**src/rtl/melody_sequencer.sv**
```systemverilog
// melody_sequencer: walks a melody table one note at a time, timing each
// note in beats, inserting a silent articulation gap between notes, and
// reporting completion. All outputs are registered from the next-state logic.
module melody_sequencer #(
  parameter int unsigned BEAT_TICKS = 6250000,
  parameter int unsigned GAP_TICKS  = 250000,
  parameter int unsigned MAX_NOTES  = 32
) (
  input  logic       clk,
  input  logic       reset,
  input  logic       start,
  input  logic       stop,
  input  logic       loopEn,
  input  logic [3:0] melodyIn,
  input  logic [3:0] note_length,
  output logic [3:0] melodySelect,
  output logic [4:0] noteIndex,
  output logic       soundEn,
  output logic       busy,
  output logic       done
);

  localparam logic [2:0] S_IDLE  = 3'd0;
  localparam logic [2:0] S_FETCH = 3'd1;
  localparam logic [2:0] S_PLAY  = 3'd2;
  localparam logic [2:0] S_GAP   = 3'd3;
  localparam logic [2:0] S_DONE  = 3'd4;

  localparam int unsigned PW = (BEAT_TICKS > 1) ? $clog2(BEAT_TICKS) : 1;
  localparam int unsigned GW = (GAP_TICKS > 1) ? $clog2(GAP_TICKS) : 1;
  localparam logic [PW-1:0] PRE_LAST = PW'(BEAT_TICKS - 1);
  localparam logic [GW-1:0] GAP_LAST = GW'((GAP_TICKS > 0) ? GAP_TICKS - 1 : 0);
  localparam logic [4:0]    IDX_LAST = 5'(MAX_NOTES - 1);

  logic [2:0]    state_q, state_d;
  logic [3:0]    sel_q, sel_d;
  logic [4:0]    idx_q, idx_d;
  logic [3:0]    beats_q, beats_d;
  logic [PW-1:0] pre_q, pre_d;
  logic [GW-1:0] gap_q, gap_d;
  logic          snd_q, snd_d;
  logic          busy_q, busy_d;
  logic          done_q, done_d;
  logic          adv;

  // Next-state logic: per-state sequencing, then start/stop overrides.
  always_comb begin
    state_d = state_q;
    sel_d   = sel_q;
    idx_d   = idx_q;
    beats_d = beats_q;
    pre_d   = pre_q;
    gap_d   = gap_q;
    adv     = 1'b0;

    case (state_q)
      S_FETCH: begin
        if (note_length == 4'd0) begin
          state_d = S_DONE;
        end else begin
          beats_d = note_length;
          pre_d   = '0;
          state_d = S_PLAY;
        end
      end
      S_PLAY: begin
        if (pre_q == PRE_LAST) begin
          pre_d   = '0;
          beats_d = beats_q - 4'd1;
          if (beats_q == 4'd1) begin
            if (GAP_TICKS == 0) begin
              adv = 1'b1;
            end else begin
              gap_d   = '0;
              state_d = S_GAP;
            end
          end
        end else begin
          pre_d = pre_q + 1'b1;
        end
      end
      S_GAP: begin
        if (gap_q == GAP_LAST) adv = 1'b1;
        else                   gap_d = gap_q + 1'b1;
      end
      S_DONE: begin
        if (loopEn) begin
          idx_d   = '0;
          state_d = S_FETCH;
        end else begin
          state_d = S_IDLE;
        end
      end
      default: ;
    endcase

    // Advance step is shared by the end of GAP and (with no gap) the end of PLAY.
    if (adv) begin
      if (idx_q == IDX_LAST) begin
        state_d = S_DONE;
      end else begin
        idx_d   = idx_q + 5'd1;
        state_d = S_FETCH;
      end
    end

    // stop overrides everything and must undo any index/select update above.
    if (stop) begin
      state_d = S_IDLE;
      sel_d   = sel_q;
      idx_d   = idx_q;
    end else if (start) begin
      sel_d   = melodyIn;
      idx_d   = '0;
      state_d = S_FETCH;
    end

    snd_d  = (state_d == S_PLAY);
    busy_d = (state_d != S_IDLE);
    done_d = (state_d == S_DONE);
  end

  // State, counters and registered outputs with asynchronous clear.
  always_ff @(posedge clk or posedge reset) begin
    if (reset) begin
      state_q <= S_IDLE;
      sel_q   <= '0;
      idx_q   <= '0;
      beats_q <= '0;
      pre_q   <= '0;
      gap_q   <= '0;
      snd_q   <= 1'b0;
      busy_q  <= 1'b0;
      done_q  <= 1'b0;
    end else begin
      state_q <= state_d;
      sel_q   <= sel_d;
      idx_q   <= idx_d;
      beats_q <= beats_d;
      pre_q   <= pre_d;
      gap_q   <= gap_d;
      snd_q   <= snd_d;
      busy_q  <= busy_d;
      done_q  <= done_d;
    end
  end

  assign melodySelect = sel_q;
  assign noteIndex    = idx_q;
  assign soundEn      = snd_q;
  assign busy         = busy_q;
  assign done         = done_q;

endmodule

```
**config.mk**
```make
export PLATFORM = ihp-sg13g2
export DESIGN_NAME = melody_sequencer
export DESIGN_NICKNAME = d
export VERILOG_FILES = /design/src/rtl/melody_sequencer.sv
export SDC_FILE = /design/constraint.sdc
export NUM_CORES = 1
export LEC_CHECK = 0
export BUFFER_PORTS_ARGS = -buffer_cell sg13g2_buf_4
export CAP_MARGIN = 0
export CELL_PAD_IN_SITES_DETAIL_PLACEMENT = 0
export CELL_PAD_IN_SITES_GLOBAL_PLACEMENT = 1
export CORE_MARGIN = 20
export CORE_UTILIZATION = 40
export DETAILED_ROUTE_END_ITERATION = 6
export PLACE_DENSITY = 0.65
export SYNTH_ARGS = -nofsm -noshare
export SYNTH_HDL_FRONTEND = slang
export SYNTH_SLANG_ARGS = --single-unit
```
**constraint.sdc**
```tcl
create_clock -name clk -period 2.1 [get_ports clk]
set_input_delay 0.42 -clock clk [delete_from_list [all_inputs] [get_ports clk]]
set_output_delay 0.42 -clock clk [all_outputs]
set_load 0.01 [all_outputs]
```
# --- After elaboration in Yosys (flattened, before gate mapping) ---
# Cells that the tools add are included.
classes:
  addsub: 4
  n_bitwise: 1
  n_eq_ne: 14
  muxes: 26
  reduce_logical: 8
op_table:
  columns: ["operator", "count"]
  rows:
  - ["two-way mux 18 bit", 3]
  - ["two-way mux 23 bit", 2]
  - ["one-hot mux 23 bit (2 select lines)", 1]
  - ["one-hot mux 18 bit (2 select lines)", 1]
  - ["two-way mux 5 bit", 5]
  - ["adder 23 x 1 -> 23 bit (second input constant)", 1]
  - ["equality test 23 bit (second input constant)", 1]
  - ["two-way mux 3 bit", 7]
  - ["adder 18 x 1 -> 18 bit (second input constant)", 1]
  - ["equality test 18 bit (second input constant)", 1]
  - ["equality test 3 x 2 -> 1 bit (second input constant)", 3]
  - ["one-hot mux 3 bit (3 select lines)", 1]
  - ["two-way mux 4 bit", 2]
  - ["!= test 2 bit (second input constant)", 4]
  - ["one-hot mux 4 bit (2 select lines)", 1]
  - ["equality test 3 bit (second input constant)", 2]
  - ["adder 5 x 1 -> 5 bit (second input constant)", 1]
  - ["equality test 5 bit (second input constant)", 1]
  - ["equality test 4 x 1 -> 1 bit (second input constant)", 1]
  - ["zero test 4 bit", 1]
  - ["AND reduction 2 bit", 2]
  - ["AND reduction 4 bit", 1]
  - ["nonzero test 2 bit", 2]
  - ["subtractor 4 x 1 -> 4 bit (second input constant)", 1]
  - ["5 further kinds", 7]
word_totals:
  in_bits: 13
  reg_bits: 60
  word_cells: 62
  output_inout_bits: 12

# --- Longest topological paths before layout ---
# Gate-level depths: netlist (run 1).
logic_depth:
  ltp_word: 8
  depth_mapped: 7
  depth_no_buf: 6

# --- Least setup slack after synthesis (run 1) ---
# Ideal clock, no wire load.
synth_timing:
  path_type: "input -> register"
  from: "input port note_length[2]"
  to: "register pre_q[1]"
  path_slack_ns: 0.740
  t_required_ns: 1.973
  cell_stages: 6
  n_path_buf: 1
  arrival_ns: 1.233
  setup_ns: 0.127
  cell_sequence: "nor4_1 nor3_1 nor2_2 buf_1 o21ai_1 o21ai_1"
synth_via:
  elab_chain_cells: 3
synth_rtl:
  columns: ["element", "line", "text"]
  rows:
  - ["start: declaration", "15", "input logic [3:0] note_length,"]
  - ["zero test 4 bit", "58", "if (note_length == 4'd0) begin"]
  - ["!= test 2 bit (no line)", null, null]
  - ["AND reduction 2 bit (no line)", null, null]
  - ["end signal: assignment", "140", "pre_q <= pre_d;"]
  - ["end: declaration", "39", "logic [PW-1:0] pre_q, pre_d;"]
# Every way passes these cells.
# A chain may end at the register's enable or synchronous reset.

# --- Worst setup path in the final report (run 1) ---
layout_timing:
  from: "register pre_q[10]"
  to: "register beats_q[3]"
layout_via:
  elab_chain_cells: 3
layout_rtl:
  columns: ["element", "line", "text"]
  rows:
  - ["equality test 23 bit", "67", "if (pre_q == PRE_LAST) begin"]
  - ["!= test 2 bit (no line)", null, null]
  - ["AND reduction 3 bit (no line)", null, null]
  - ["end signal: assignment", "139", "beats_q <= beats_d;"]
  - ["end: declaration", "38", "logic [3:0] beats_q, beats_d;"]
# Every way passes these cells.

==> results of run 1 <==
[through the flow]
stage	cell area [sq um]	utilization	power [mW]	hold WS (ns)	std cells
after CTS	7030	0.469	2.76	0.246	449
after global placement	6620	0.442	1.85	0.292	428
after global routing	7030	0.469	2.84	0.250	449
after floorplan	6160	-	1.78	0.274	389
after detailed placement	6620	0.442	1.85	0.298	428
final	7030	0.469	2.74	0.266	449
[metal layers]
layer / track usage / wire length [um] / part of all wire / vias to the layer above
Metal5: 0 / 0 / 0 / -
Metal3: 0.100 / 5220 / 0.45 / 55
Metal1: - / - / - / 1579
Metal2: 0.147 / 6090 / 0.52 / 1403
Metal4: 0 / 294 / 0.025 / 0
[worst register-to-register path, stage by stage (launching register included)]
cell,delay [ns]
dfrbpq_1,0.24
nand4_1,0.24
or4_1,0.29
nor4_2,0.31
buf_1,0.19
o21ai_1,0.08
a22oi_1,0.08
[final timing paths]
| kind | endpoint | slack, ns | depth (start not counted) |
|---|---|---|---|
| worst max-delay path | beats_q[3] | 0.54 | 6 |
| worst min-delay path | busy | 0.27 | 2 |
| worst max register to register | beats_q[3] | 0.54 | 6 |
| worst min register to register | beats_q[3] | 0.30 | 2 |
| max in group asynchronous | pre_q[0] | 1.19 | 4 |
| min in group asynchronous | noteIndex[1] | 0.40 | 2 |
[cell families (layout without fill, tap and decap cells)]
| family | after synthesis | count (layout) | share of synthesized area |
|---|---|---|---|
| xor+xnor | 11 | 11 | 0.0259 |
| flops | 60 | 60 | 0.477 |
| simple gates | 197 | 197 | 0.314 |
| buf+inv | 33 | 93 | 0.0333 |
| mux | 9 | 9 | 0.0265 |
| compound gates | 79 | 79 | 0.123 |
[cell type report]
type,instances,share of cell area
Clock buffer,17,0.0558
Inverter,21,0.0163
Clock inverter,4,0.00310
Multi-Input combinational cell,296,0.429
Sequential cell,60,0.418
Timing Repair Buffer,51,0.0780
[synthesized netlist by cell type (all sizes together)]
cell,count,area [sq um]
dfrbpq,60,2940
o21ai,40,363
nor2,39,287
nand3,31,281
a21oi,25,232
nand2,25,181
nand4,24,261
inv,21,114
buf,12,90.7
or3,12,152
and2,11,99.8
nor4,11,163
or4,10,145
mux2,9,163
a22oi,8,86.8
nor3,8,79.8
nor2b,7,63.5
a21o,6,76.2
xor2,6,87.1
xnor2,5,72.6
and3,4,50.8
nand2b,4,36.3
nand3b,4,50.8
or2,4,36.3
and4,3,43.5
[power by group through the flow]
stage	combinational, mW	sequential [mW]	clock [mW]
CTS	0.161	1.67	0.930
finish	0.159	1.67	0.906
detailed placement	0.160	1.69	0
global placement	0.159	1.69	0
global route	0.178	1.68	0.979
floorplan	0.0929	1.68	0
[flip-flops by register name (all words and copies together) (netlist names)]
name / cells
state_q: 3
done: 1
noteIndex: 5
melodySelect: 4
beats_q: 4
gap_q: 18
soundEn: 1
busy: 1
pre_q: 23
==> results.yml, run 1 <==
routing:
  wl_per_cell_um: 25.9
  final_antenna_net_count: 0
  drt_iter0_markers: 101
  route.detailed.drc: 0
  vias_per_cell: 6.76
  wirelength_mm: 11.6
  vias: 3037
  firstDrtPassIters: 4
timing:
  finalHoldViolCount: 0
  fmax_mhz: 642
  finClkSkew_ns: 0.00363
  drv_fanout: 1
  setup_viol: 0
  tightest_slew_ns: 0.469
  rsz0062_at_grt: "no"
  period_needed_ns: 1.56
  fin_setup_tns_ns: 0
  slew_headroom: 0.813
  layout_setup_ws_ns: 0.543
  fin_crit_sh: 0.741
  slew_viol_final: 0
pwr:
  p_per_area_nw_per_um2: 390
  max-vdd-ir-drop_mv: 3.79
  p_int_mw: 2.28
  clkPwrFrac: 0.331
  pwr-share-comb: 0.058
  switching_power_mw: 0.457
  cellLeakagePower_nw: 529
  seqPwrFrac: 0.611
  sw_frac_of_total: 0.167
grt:
  grt_pass1_vias: 3093
  grt_pass1_wl_mm: 18.7
  grt_max_degree: 17
  grt_overflow: 0
  track_usage: 0.0605
  antenna_found_initial: 0
worst_setup_path:
  critPathArrivalTime_ns: 1.76
  required_ns: 2.30
  crit_buf_inv: 1
  critPathCaptureType: "flip-flop"
  setup.worst_path.start: "pre_q[10]"
  crit_path_max_incr_delay_ns: 0.31
  critPathKind: "flip-flop to flip-flop"
  crit_path_cell_trace: "nand4_1, or4_1, nor4_2, buf_1, o21ai_1, a22oi_1"
  critPathMaxFanout: 6
  start_kind: "flip-flop"
  critPathSlowestCell: "nor4_2"
  r2r-start: "pre_q[10]"
  path_delay_family: "simple AND/OR/NAND/NOR gates"
cts:
  clkLatencyLatePin_ns: 0.33
  post_cts_resized: 0
  cts_setup_buffers: 0
  htreeDepth: 4
  cts_sinks: 60
  numCtsBuffers: 17
  hold_buffers: 0
  cts_tree: "built"
  path_clk_slew_ns: 0.03
  clock_path_buffers: 2
  clockRootBuffer: "buf_4"
synthesis:
  syn-cell-area_sq_um: 6160
  yosysWarnings: 1
  synth_cell_types: 30
  synth_seq_cells: 60
  ys_seq_area_frac: 0.477
  synth.avg_cell_area_sq_um: 15.8
  synth_nets: 402
  syn_inst: 389
final_layout:
  fin_nets: 460
  antennaDiodeCount: 0
  multi_input_area_sq_um: 3010
  final_common_cell: "dfrbpq_1"
  layout_common_cells: "dfrbpq_1 (60), o21ai_1 (40), nor2_1 (38)"
  fillerInstances: 898
  regArea_sq_um: 2940
  area_growth_syn_to_layout_pct: 14.1
  layout-drive-gt1-share: 0.111
floorplanning:
  die_area_sq_um: 26900
  coreArea_sq_um: 15000
  fp-row-count: 32
  dieWidth_um: 164
  nWellTaps: 0
  initial_utilization: 0.411
  fp.dieH_um: 164
  design.portCount: 25
outcome:
  status: "complete, but fails checks"
  violations: "max-fanout violations"
placed_design:
  post-place-ws_ns: 0.523
  port_buffers: 24
  gp_congestion: 0.459
  hpwl_mm: 8.69
min_path:
  hold_start: "stop"
  hp-class: "input port to flip-flop"
job:
  maxCapViolations: 0
(Power assumes the default switching activity.)
==> run 2, diff against run 1 <==
PLACE_DENSITY = 0.68   (was 0.65)
clock period = 1.4 ns   (was 2.1 ns; I/O delays follow)
==> results.yml, run 2 (synthesis results as in run 1) <==
routing:
  drt_iter0_markers: 171
  wl_metal3_mm: 5.24
  vias_per_cell: 6.38
  final_antenna_net_count: 0
  wl_per_cell_um: 24.9
  wirelength_mm: 12.0
  route.detailed.drc: 0
  vias: 3086
  firstDrtPassIters: 4
  wl_metal2_mm: 6.60
  dr_wl_metal4_um: 207
timing:
  fmax_mhz: 773
  setup_viol: 0
  fin_crit_sh: 0.924
  finClkSkew_ns: 0.00675
  fin_setup_tns_ns: 0
  drv_fanout: 1
  slew_viol_final: 0
  finalHoldViolCount: 0
  rsz0062_at_grt: "no"
  slew_headroom: 0.872
  layout_setup_ws_ns: 0.107
  period_needed_ns: 1.29
  tightest_slew_ns: 0.322
floorplanning:
  fp.dieH_um: 164
  nWellTaps: 0
  design.portCount: 25
  dieWidth_um: 164
  fp-row-count: 32
  initial_utilization: 0.411
  die_area_sq_um: 26900
  coreArea_sq_um: 15000
cts:
  clockRootBuffer: "buf_4"
  path_clk_slew_ns: 0.03
  htreeDepth: 4
  cts_sinks: 60
  numCtsBuffers: 17
  cts_tree: "built"
  clock_path_buffers: 2
  clkLatencyLatePin_ns: 0.33
pwr:
  max-vdd-ir-drop_mv: 15.7
  cellLeakagePower_nw: 508
  p_per_area_nw_per_um2: 564
placed_design:
  hpwl_mm: 9.08
  post-place-ws_ns: 0.0147
  gp_congestion: 0.462
  port_buffers: 24
worst_setup_path:
  critPathMaxFanout: 8
  required_ns: 1.61
  r2r-start: "pre_q[6]"
  worstRegToRegCells: 6
  cp_common_cell: "nand3_1"
  crit_path_cell_trace: "nor4_1, nand3_1, or4_1, buf_1, nand4_1, nand3_1"
  critPathArrivalTime_ns: 1.50
  crit_path_max_incr_delay_ns: 0.31
  rrSetupSlack_ns: 0.11
  rr_endpoint: "pre_q[17]"
  critPathKind: "flip-flop to flip-flop"
  critPathCaptureType: "flip-flop"
  setup.worst_path.start: "pre_q[6]"
  critPathSlowestCell: "or4_1"
  start_kind: "flip-flop"
final_layout:
  final_common_cell: "dfrbpq_1"
  area_growth_syn_to_layout_pct: 19.4
  antennaDiodeCount: 0
  multi_input_area_sq_um: 3020
  largest_register_ffs: 23
  fin_nets: 495
  regMostFlops: "pre_q"
  layout-drive-gt1-share: 0.140
  layout_common_cells: "dfrbpq_1 (57), buf_1 (47), o21ai_1 (40)"
  regArea_sq_um: 2940
  fillerInstances: 902
grt:
  grt_overflow: 0
  grt_max_degree: 17
  grt_pass1_wl_mm: 20.0
  grt_pass1_vias: 3219
  metal4_usage: 0
  busiest_layer: "Metal2"
  use_metal3: 0.104
  grtUsagemetal2: 0.163
  antenna_found_initial: 0
  track_usage: 0.0650
job:
  maxCapViolations: 0
min_path:
  hold_depth: 2
  holdPathEnd: "busy"
  hold_start: "stop"
  hp-class: "input port to flip-flop"
outcome:
  violations: "max-fanout violations"
  status: "complete, but fails checks"
==> run 2: critical path: cells and delay by family, from the launching register on <==
kind | cells | cell delay, ns
DFF | 1 | 0.22
and+or+nand+nor | 5 | 0.79
buffers and inverters | 1 | 0.17
==> run 2: area by class of cell <==
class / count / share of cell area
repair buffers: 86 / 0.116
multi-input cells: 296 / 0.411
clock buffers: 17 / 0.0533
inverters: 21 / 0.0158
clock inverters: 4 / 0.00296
flip-flops and latches: 60 / 0.400
==> run 2: where the power goes <==
group | internal (mW) | switching (mW) | total [mW]
registers | 2.45 | 0.0548 | 2.50
clock network | 0.868 | 0.513 | 1.38
logic | 0.120 | 0.143 | 0.263
total | 3.44 | 0.711 | 4.15
==> run 2: worst max path at each step <==
stage                       to  slack, ns
floorplan            gap_q[11]       0.15
global placement    beats_q[1]      0.001
detailed placement  beats_q[3]       0.01
CTS                 beats_q[3]      0.005
global route         pre_q[11]     0.0008
finish               pre_q[17]       0.11
==> run 2: per-stage QoR <==
| step | power, mW | utilization | std cells | hold WS (ns) | cell area [sq um] |
|---|---|---|---|---|---|
| after floorplan | 2.66 | - | 389 | 0.274 | 6160 |
| after CTS | 4.18 | 0.487 | 480 | 0.105 | 7290 |
| after detailed placement | 2.79 | 0.459 | 459 | 0.304 | 6880 |
| after global routing | 4.29 | 0.491 | 484 | 0.0940 | 7360 |
| after global placement | 2.78 | 0.459 | 459 | 0.304 | 6880 |
| final | 4.15 | 0.491 | 484 | 0.113 | 7360 |
==> run 2: repair_timing <==
action	in CTS	in global routing
setup endpoints to repair	0	30
hold buffers	0	0
setup buffers	0	4
gates resized for setup	0	7
==> run 2: per-layer routing <==
layer / part of all wire / vias to the layer above
Metal5: 0 / -
Metal4: 0.017 / 0
Metal3: 0.43 / 46
Metal2: 0.55 / 1396
Metal1: - / 1644
